### src/rtl/record_mode_pkg.sv
// -----------------------------------------------------------------------------
// record_mode_pkg
//   Definitions shared by the record and playback paths.
//   - NOTE_W / SHIFT_W / WORD_W : storage word geometry
//   - COUNT_W                   : width of the per-take word counter
//   - rec_state_t               : record controller states
//   - pack_word()               : builds the storage word {notes[9:2], shift[1:0]}
// -----------------------------------------------------------------------------
package record_mode_pkg;

    localparam int NOTE_W  = 8;
    localparam int SHIFT_W = 2;
    localparam int WORD_W  = NOTE_W + SHIFT_W;
    localparam int COUNT_W = 16;

    typedef enum logic [1:0] {
        IDLE   = 2'd0,
        ARMED  = 2'd1,
        RECORD = 2'd2,
        DRAIN  = 2'd3
    } rec_state_t;

    // Notes occupy the upper bits and the octave shift the lower bits; the
    // playback path unpacks with exactly this layout.
    function automatic logic [WORD_W-1:0] pack_word(
        input logic [NOTE_W-1:0]  notes,
        input logic [SHIFT_W-1:0] shift
    );
        return {notes, shift};
    endfunction

endpackage

### src/rtl/record_mode_sample_tick.sv
// -----------------------------------------------------------------------------
// sample_tick
//   Free-running divider that produces a one-cycle tick every TICK_DIV enabled
//   cycles. The counter runs 0..TICK_DIV-1 and the tick coincides with the
//   wrap back to 0.
//   Ports:
//     clk, rst_n : clock, asynchronous active-low reset
//     enable     : counter advances only while high
//     clear      : synchronous reset of the counter to 0 (wins over enable)
//     tick       : high for the cycle in which the counter wraps
// -----------------------------------------------------------------------------
module sample_tick #(
    parameter int TICK_DIV = 10
) (
    input  logic clk,
    input  logic rst_n,
    input  logic enable,
    input  logic clear,
    output logic tick
);

    localparam int               CNT_W = (TICK_DIV > 1) ? $clog2(TICK_DIV) : 1;
    localparam logic [CNT_W-1:0] LAST  = CNT_W'(TICK_DIV - 1);

    logic [CNT_W-1:0] cnt;

    // NOTE: state registers use non-blocking assignments so every flop samples
    // the pre-edge values of the others, independent of block ordering.
    always_ff @(posedge clk or negedge rst_n) begin
        if (!rst_n) begin
            cnt <= '0;
        end else if (clear) begin
            cnt <= '0;
        end else if (enable) begin
            cnt <= (cnt == LAST) ? '0 : cnt + CNT_W'(1);
        end
    end

    assign tick = enable && !clear && (cnt == LAST);

endmodule

### src/rtl/record_mode.sv
// -----------------------------------------------------------------------------
// record_mode
//   Samples the live keyboard at SAMPLE_HZ, packs each sample into a storage
//   word {notes, shift} and hands it to song storage over a valid/ready port.
//   Leading silence after arming is skipped; the first non-silent sample starts
//   the take and re-phases the sample divider.
//   Ports:
//     clk, rst_n  : clock, asynchronous active-low reset
//     rec_start   : pulse, arms recording (ignored outside IDLE)
//     rec_stop    : pulse, ends the take (ARMED -> IDLE, RECORD -> DRAIN)
//     notes       : live key levels, 1 = pressed
//     shift       : live octave shift
//     input_ready : storage accepts the presented word this cycle
//     write_en    : data_in holds a valid word
//     data_in     : packed word to storage
//     recording   : take in progress (ARMED, RECORD, DRAIN)
//     word_count  : words accepted in the current take, saturates at MAX_WORDS
//     overrun     : sticky, a sample was dropped while a word was pending
// -----------------------------------------------------------------------------
module record_mode
    import record_mode_pkg::*;
#(
    parameter int CLK_FREQ  = 100_000_000,
    parameter int SAMPLE_HZ = 8,
    parameter int MAX_WORDS = 1024
) (
    input  logic               clk,
    input  logic               rst_n,
    input  logic               rec_start,
    input  logic               rec_stop,
    input  logic [NOTE_W-1:0]  notes,
    input  logic [SHIFT_W-1:0] shift,
    input  logic               input_ready,
    output logic               write_en,
    output logic [WORD_W-1:0]  data_in,
    output logic               recording,
    output logic [COUNT_W-1:0] word_count,
    output logic               overrun
);

    localparam int                 TICK_DIV = CLK_FREQ / SAMPLE_HZ;
    localparam logic [COUNT_W-1:0] MAX_CNT  = COUNT_W'(MAX_WORDS);

    if (MAX_WORDS < 1 || MAX_WORDS > 65535 || TICK_DIV < 1) begin : g_bad_params
        $error("record_mode: need 1 <= MAX_WORDS <= 65535 and CLK_FREQ >= SAMPLE_HZ");
    end

    rec_state_t state, state_nxt;

    logic tick;
    logic tick_en;
    logic tick_clr;
    logic capture;
    logic set_overrun;
    logic room;
    logic transfer;
    logic full_hit;

    // Handshake qualifiers. A full take accepts nothing more, which is what
    // keeps word_count from ever passing MAX_WORDS.
    assign room     = (word_count < MAX_CNT);
    assign transfer = write_en && input_ready && room;
    assign full_hit = transfer && (word_count == MAX_CNT - COUNT_W'(1));

    sample_tick #(
        .TICK_DIV (TICK_DIV)
    ) u_sample_tick (
        .clk    (clk),
        .rst_n  (rst_n),
        .enable (tick_en),
        .clear  (tick_clr),
        .tick   (tick)
    );

    // ---------------------------------------------------------------- state reg
    always_ff @(posedge clk or negedge rst_n) begin
        if (!rst_n) begin
            state <= IDLE;
        end else begin
            state <= state_nxt;
        end
    end

    // --------------------------------------------------------------- next state
    always_comb begin
        // NOTE: default assignment first so no path through the case leaves the
        // signal unassigned, which would otherwise infer a latch.
        state_nxt = state;
        case (state)
            IDLE: begin
                if (rec_start) state_nxt = ARMED;
            end
            ARMED: begin
                if (rec_stop)            state_nxt = IDLE;
                else if (notes != '0)    state_nxt = RECORD;
            end
            RECORD: begin
                // Filling storage and a stop request both end in DRAIN; the
                // limit is what suppresses any further capture.
                if (full_hit || rec_stop) state_nxt = DRAIN;
            end
            DRAIN: begin
                if (!write_en || transfer) state_nxt = IDLE;
            end
            default: state_nxt = IDLE;
        endcase
    end

    // ------------------------------------------------------------ output/control
    always_comb begin
        tick_en     = 1'b0;
        tick_clr    = 1'b0;
        capture     = 1'b0;
        set_overrun = 1'b0;
        recording   = (state != IDLE);
        case (state)
            ARMED: begin
                // First sound starts the take and aligns the divider phase to it.
                if (!rec_stop && notes != '0) begin
                    capture  = 1'b1;
                    tick_clr = 1'b1;
                end
            end
            RECORD: begin
                tick_en = 1'b1;
                // A tick may capture only if the output slot is free by the edge:
                // either nothing is pending or the pending word leaves now.
                if (tick && !rec_stop && !full_hit && (!write_en || transfer))
                    capture = 1'b1;
                if (tick && write_en && !transfer)
                    set_overrun = 1'b1;
            end
            default: ;
        endcase
    end

    // ----------------------------------------------------------------- datapath
    always_ff @(posedge clk or negedge rst_n) begin
        if (!rst_n) begin
            write_en   <= 1'b0;
            data_in    <= '0;
            word_count <= '0;
            overrun    <= 1'b0;
        end else begin
            // data_in changes only on capture, so it is stable until accepted.
            if (capture) begin
                write_en <= 1'b1;
                data_in  <= pack_word(notes, shift);
            end else if (transfer) begin
                write_en <= 1'b0;
            end

            if (state == IDLE && rec_start) begin
                word_count <= '0;
                overrun    <= 1'b0;
            end else begin
                if (transfer)    word_count <= word_count + COUNT_W'(1);
                if (set_overrun) overrun    <= 1'b1;
            end
        end
    end

endmodule

### config.mk
export PLATFORM = ihp-sg13g2
export DESIGN_NAME = record_mode
export DESIGN_NICKNAME = d
export VERILOG_FILES = /design/src/rtl/record_mode_pkg.sv /design/src/rtl/record_mode_sample_tick.sv /design/src/rtl/record_mode.sv
export SDC_FILE = /design/constraint.sdc
export NUM_CORES = 1
export LEC_CHECK = 0
export ABC_CLOCK_PERIOD_IN_PS = 1450
export BUFFER_PORTS_ARGS = -buffer_cell sg13g2_buf_4
export CORE_UTILIZATION = 25
export CTS_CLUSTER_DIAMETER = 120
export DETAILED_ROUTE_END_ITERATION = 10
export PLACE_DENSITY = 0.48
export RECOVER_POWER = 25
export SLEW_MARGIN = 40
export SYNTH_ARGS = -nofsm -noshare
export SYNTH_HDL_FRONTEND = slang
export SYNTH_SLANG_ARGS = --single-unit
### constraint.sdc
create_clock -name clk -period 1.45 [get_ports clk]
set_input_delay 0.29 -clock clk [delete_from_list [all_inputs] [get_ports clk]]
set_output_delay 0.29 -clock clk [all_outputs]
set_load 0.01 [all_outputs]
==> results of run 1 <==
-- layer usage --
metal   wire length, um  part of all wire [%]  vias up
Metal3             5239                    46       47
Metal4              206                   1.8        0
Metal1                -                     -     1403
Metal5                0                     0        -
Metal2             5975                    52     1279
-- registers in the layout, indices dropped and copies added (netlist names) --
signal             cells
word_count            16
data_in               10
write_en               1
u_sample_tick.cnt     24
overrun                1
state                  2
-- Yosys cell counts, types with 2 or more instances --
cell type   n  area (um^2)
nor4_2      2        43.55
dfrbpq_1   54         2645
nor4_1      8        87.09
buf_1      11        79.83
nand4_1    31        337.5
nand2b_1    4        36.29
nor3_1      8        72.58
mux2_1      5        90.72
and2_1      6        54.43
inv_1      22        119.8
or2_1       4        36.29
and3_1      9        114.3
xor2_1     15        217.7
nand2_1    39        283.0
or4_1       2        29.03
nand3_1    17        154.2
xnor2_1    10        145.2
a21oi_1    18        163.3
a22oi_1    12        130.2
buf_2       5        45.36
nor2b_1     9        81.65
o21ai_1     4        36.29
nor2_1     36        261.3
-- layout by cell type (no fill, tap or decap) --
master	Yosys	layout
dfrbpq_1	54	54
buf_1	11	45
buf_4	1	44
nand2_1	39	39
nor2_1	36	36
nand4_1	31	31
inv_1	22	24
nand3_1	17	17
a21oi_1	18	17
xor2_1	15	15
a22oi_1	12	12
xnor2_1	10	10
buf_8	0	10
buf_2	5	10
nor2b_1	9	9
and3_1	9	9
nor4_1	8	7
nor3_1	8	7
and2_1	6	6
mux2_1	5	5
or2_1	4	4
nand2b_1	4	4
o21ai_1	4	4
nor4_2	2	3
or4_1	2	2
nor3_2	1	2
and4_1	1	1
a21o_1	1	1
a21oi_2	0	1
or3_1	1	1
a221oi_1	1	1
nand3b_1	1	1
-- area by class of cell --
type	instances	area (um^2)
clock inverter	2	10.89
multi-input combinational	245	2482
fill	1417	14410
clock buffer	9	212.3
inverter	22	119.8
sequential	54	2645
timing repair buffer	100	1080
-- power by group --
| group | total (mW) | switching [mW] | internal [mW] |
|---|---|---|---|
| Clock | 0.834 | 0.372 | 0.461 |
| Sequential | 2.45 | 0.136 | 2.32 |
| Combinational | 1.07 | 0.601 | 0.471 |
-- logic make-up after synthesis --
group / after synthesis / share of synthesized area (%)
buf+inv: 39 / 4.838
xor+xnor: 25 / 6.766
flops: 54 / 49.33
compound gates: 36 / 6.657
simple gates: 179 / 30.72
mux: 5 / 1.692
-- worst reg2reg max path, stage delays in order (launching register included) --
cell	delay (ns)
dfrbpq_1	0.19
nand4_1	0.20
buf_1	0.12
nor4_2	0.16
nand3_1	0.13
buf_4	0.12
buf_2	0.11
a22oi_1	0.10
nand4_1	0.13
-- final timing paths --
| check | cells after the start | slack (ns) | end |
|---|---|---|---|
| min in group asynchronous | 1 | 0.50 | u_sample_tick.cnt[16] |
| max in group asynchronous | 3 | 0.44 | word_count[0] |
| min reg2reg | 1 | 0.29 | word_count[15] |
| min | 1 | 0.29 | word_count[15] |
| max | 8 | 0.07 | data_in[6] |
| max reg2reg | 8 | 0.07 | data_in[6] |
-- stage by stage --
stage / utilization [%] / hold WS (ns) / TNS, ns
floorplan: - / 0.2915 / 0
global placement: 30.13 / 0.2812 / 0
detailed placement: 30.13 / 0.2826 / -0.1396
CTS: 31.20 / 0.2909 / 0
global route: 31.25 / 0.3063 / -0.001347
finish: 31.25 / 0.2880 / 0
-- repair_timing --
action                                  4_1_cts  5_1_grt
resized for setup                             0        6
setup buffers                                 0        0
endpoints found under the setup margin        0       15
==> results.cfg, run 1 <==
[timing]
fin_ws_ns = 0.07290
worst_pin_slew_ns = 0.2946
max_slew_margin_pct = 88.25
min_period_ns = 1.377
finalSetupViolations = 0
fmax_mhz = 726.2
final_max_slew_viol_count = 0
drv_fanout = 0
clock_skew_ns = 0.003104
fin_crit_sh_pct = 94.97
hold_viol_final = 0

[placement]
dp_slack_ns = -0.03617
hpwlAfterDp_mm = 8.884
placedCellCount = 421
numPortBuffers = 43
gp_congestion = 0.4819
placed_cell_area_mm2 = 0.006316

[critical_path]
crit_path_cell_trace = nand4_1 > buf_1 > nor4_2 > nand3_1 > buf_4 > buf_2 > a22oi_1 > nand4_1
r2r_start = u_sample_tick.cnt[0]
worst_ep_required_time_ns = 1.50
critPathSlowestCell = nand4_1
cpLargestDelayFamily = simple AND/OR/NAND/NOR gates
critPathMaxFanout = 5
crit_buf_inv = 3
crit_type = reg -> reg
critPathCaptureType = flop
arrival_ns = 1.42
critPathMaxStageDelay_ns = 0.20
cp-startpoint = u_sample_tick.cnt[0]
startpoint_type = flop
cpMostUsedCell = nand4_1

[pwr]
power.total_mw = 4.358
leakagePower_nw = 925.9
irDropWorstVdd_v = 0.01219
p_per_area_mw_per_mm2 = 665.4

[layout]
stdcell_count = 432
antennaDiodeCount = 0
fin_area_mm2 = 0.006550
nets = 447
drive_gt1_share_pct = 16.20
synthToLayoutAreaGrowth_pct = 22.12

[clock_tree]
h-tree-depth = 3
cts_buffer_depth = 2
clk_pin_slew_ns = 0.03
clock_sinks = 54
cts_tree = done
cts-root-buf = buf_8
cts_buffers = 9
insertion_delay_ns = 0.18
cts_hold_buf = 0

[detailed_routing]
drc = 0
wire_per_inst_um = 26.44
firstDrtPassIters = 4
drtAntennaViolNets = 0
drt-initial-drc-count = 164
vias_per_cell = 6.317
vias = 2729
routed_wl_mm = 11.42

[synth]
synth_ff_type = dfrbpq_1
syn_avg_cell_area_um2 = 15.87
ys_seq_area_share_pct = 49.33
syn_nets = 353
synth_cell_types = 30
synth_area_mm2 = 0.005363
synth_warnings = 1
ys_ff_latch = 54
synthCells = 338

[floorplanning]
core_area_mm2 = 0.02096
start_util_pct = 25.59
io-pin-count = 44
n_tap_cell = 0
die_x_um = 181.5
fp.dieH_um = 181.5
rows = 38
die_area_mm2 = 0.03293

[global_routing]
grtUsagemetal2_pct = 12.41
first_global_vias = 2880
top_usage_layer = Metal2
grtUsagemetal3_pct = 7.830
grt_use_total_pct = 4.931
antenna_found_initial = 0
grt_first_pass_wirelength_mm = 18.75
grt_overflow_total = 0
grt_max_degree = 9
metal4_usage_pct = 0

[min_path]
hp-start = word_count[15]
hp-class = reg -> reg

[flow_run]
maxCapViolations = 0

[outcome]
status = completed
(Power assumes the default switching activity.)
==> run 2, diff against run 1 <==
ABC_CLOCK_PERIOD_IN_PS = 1700   (was 1450)
CTS_BUF_LIST = sg13g2_buf_4   (was default)
REMOVE_ABC_BUFFERS = 1   (was default)
clock period = 1.7 ns   (was 1.45 ns; I/O delays follow)
==> results.cfg, run 2 (synthesized netlist as in run 1, its figures left out) <==
[pwr]
irDropWorstVdd_v = 0.004920
p_comb_share_pct = 25.1
p_sw_mw = 0.8859
seqPwrFrac_pct = 60.9
p_per_area_mw_per_mm2 = 546.1
p_int_mw = 2.544
swShare_pct = 25.82
pwr-share-clk_pct = 13.9
leakagePower_nw = 944.9

[min_path]
hp-class = reg -> reg
worstHoldPathCells = 1
hp-start = word_count[14]
whs_endpoint = word_count[14]

[detailed_routing]
vias_per_cell = 6.188
metal3_length_mm = 5.051
routed_wl_mm = 10.85
vias = 2562
wire_per_inst_um = 26.20
firstDrtPassIters = 5
drc = 0
wl_metal4_um = 56
drt-initial-drc-count = 87
drtAntennaViolNets = 0
dr.max_layer_used = Metal4
metal2Wirelength_mm = 5.737

[floorplanning]
core_area_mm2 = 0.02096
n_tap_cell = 0
io-pin-count = 44
die_x_um = 181.5
fp.dieH_um = 181.5
die_area_mm2 = 0.03293
start_util_pct = 25.59
rows = 38

[layout]
post-route-util_pct = 29.98
synthToLayoutAreaGrowth_pct = 17.15
final_common_cell = dfrbpq_1
regMostFlops = u_sample_tick.cnt
drive_gt1_share_pct = 13.53
antennaDiodeCount = 0
layout_common_cells = 54 x dfrbpq_1, 51 x buf_4, 39 x nand2_1
largest_register_ffs = 24
top_regs = u_sample_tick.cnt: 24 flops, word_count: 16 flops, data_in: 10 flops
nets = 429
stdcell_count = 414

[placement]
gp_congestion = 0.4760
placedCellCount = 403
numPortBuffers = 43
hpwlAfterDp_mm = 8.594
dp_slack_ns = 0.05199

[outcome]
status = completed

[global_routing]
grt_use_total_pct = 4.613
grt_max_degree = 9
grt_first_pass_wirelength_mm = 17.63
antenna_found_initial = 0
first_global_vias = 2742
grt_overflow_total = 0

[clock_tree]
cts-root-buf = buf_4
postCtsSetupBuffers = 0
clk_pin_slew_ns = 0.05
cts_hold_buf = 0
h-tree-depth = 3
insertion_delay_ns = 0.24
clock_sinks = 54
cts_buffer_depth = 2
cts_resized = 0
cts_tree = done
cts_buffers = 9

[timing]
clock_skew_ns = 0.005527
fin_tns_setup_ns = 0
holdWs_ns = 0.2918
drv_fanout = 0
fin_ws_ns = 0.2781
finalSetupViolations = 0
min_period_ns = 1.422
max_slew_margin_pct = 85.38
worst_pin_slew_ns = 0.3665
rsz0062_at_grt = false
fmax_mhz = 703.3
fin_crit_sh_pct = 83.64
hold_viol_final = 0
final_max_slew_viol_count = 0

[critical_path]
critPathMaxFanout = 8
arrival_ns = 1.54
r2r_slack_ns = 0.28
worst_ep_required_time_ns = 1.82
critPathMaxStageDelay_ns = 0.26
startpoint_type = primary input
crit_type = in -> reg
ff2ff_path_depth = 5
r2r_start = u_sample_tick.cnt[10]
critPathSlowestCell = nor4_1
crit_path_cell_trace = buf_4 > nor4_1 > nand2_1 > a221oi_1 > buf_1 > a22oi_1 > nand4_1
critPathCaptureType = flop
r2r-end = u_sample_tick.cnt[23]

[flow_run]
maxCapViolations = 0
## run 2: changes by cell type in the layout (fill, tap and decap cells not counted), sizes merged
cell | previous run | this run
buf | 109 | 91
## run 2: how the worst max path moves through the flow
stage / startpoint / end / depth (start not counted)
after floorplan: u_sample_tick.cnt[1] / u_sample_tick.cnt[23] / 5
after global placement: notes[2] / data_in[3] / 7
after detailed placement: notes[2] / data_in[4] / 7
after CTS: u_sample_tick.cnt[7] / data_in[8] / 6
after global routing: u_sample_tick.cnt[7] / data_in[8] / 6
final: notes[2] / data_in[2] / 7
## run 2: stage by stage
step / instance area (um^2) / power, mW
finish: 6283 / 3.431
global route: 6283 / 3.617
CTS: 6294 / 3.469
detailed placement: 6153 / 2.991
global placement: 6153 / 2.984
floorplan: 5224 / 2.549
## run 2: area by class of cell
class                      instances  area, um^2
clock buffer                       9       130.6
clock inverter                     2       10.89
fill                            1394       14680
inverter                          22       119.8
multi-input combinational        245        2459
sequential                        54        2645
timing repair buffer              82       918.1
## run 2: layer usage
metal,vias up,global-route usage (%)
Metal1,1368,-
Metal2,1175,10.87
Metal3,19,7.893
Metal4,0,0
Metal5,-,0
## run 2: power by group through the flow
stage               Clock (mW)  Combinational [mW]  Sequential, mW
finish                   0.478               0.862            2.09
global route             0.541               0.962            2.11
CTS                      0.500               0.873            2.10
detailed placement           0               0.871            2.12
global placement             0               0.866            2.12
floorplan                    0               0.440            2.11
## run 2: critical path: cells and delay by family
family	cells	cell delay [ns]
compound gates	2	0.39
buf+inv	2	0.30
simple gates	3	0.52
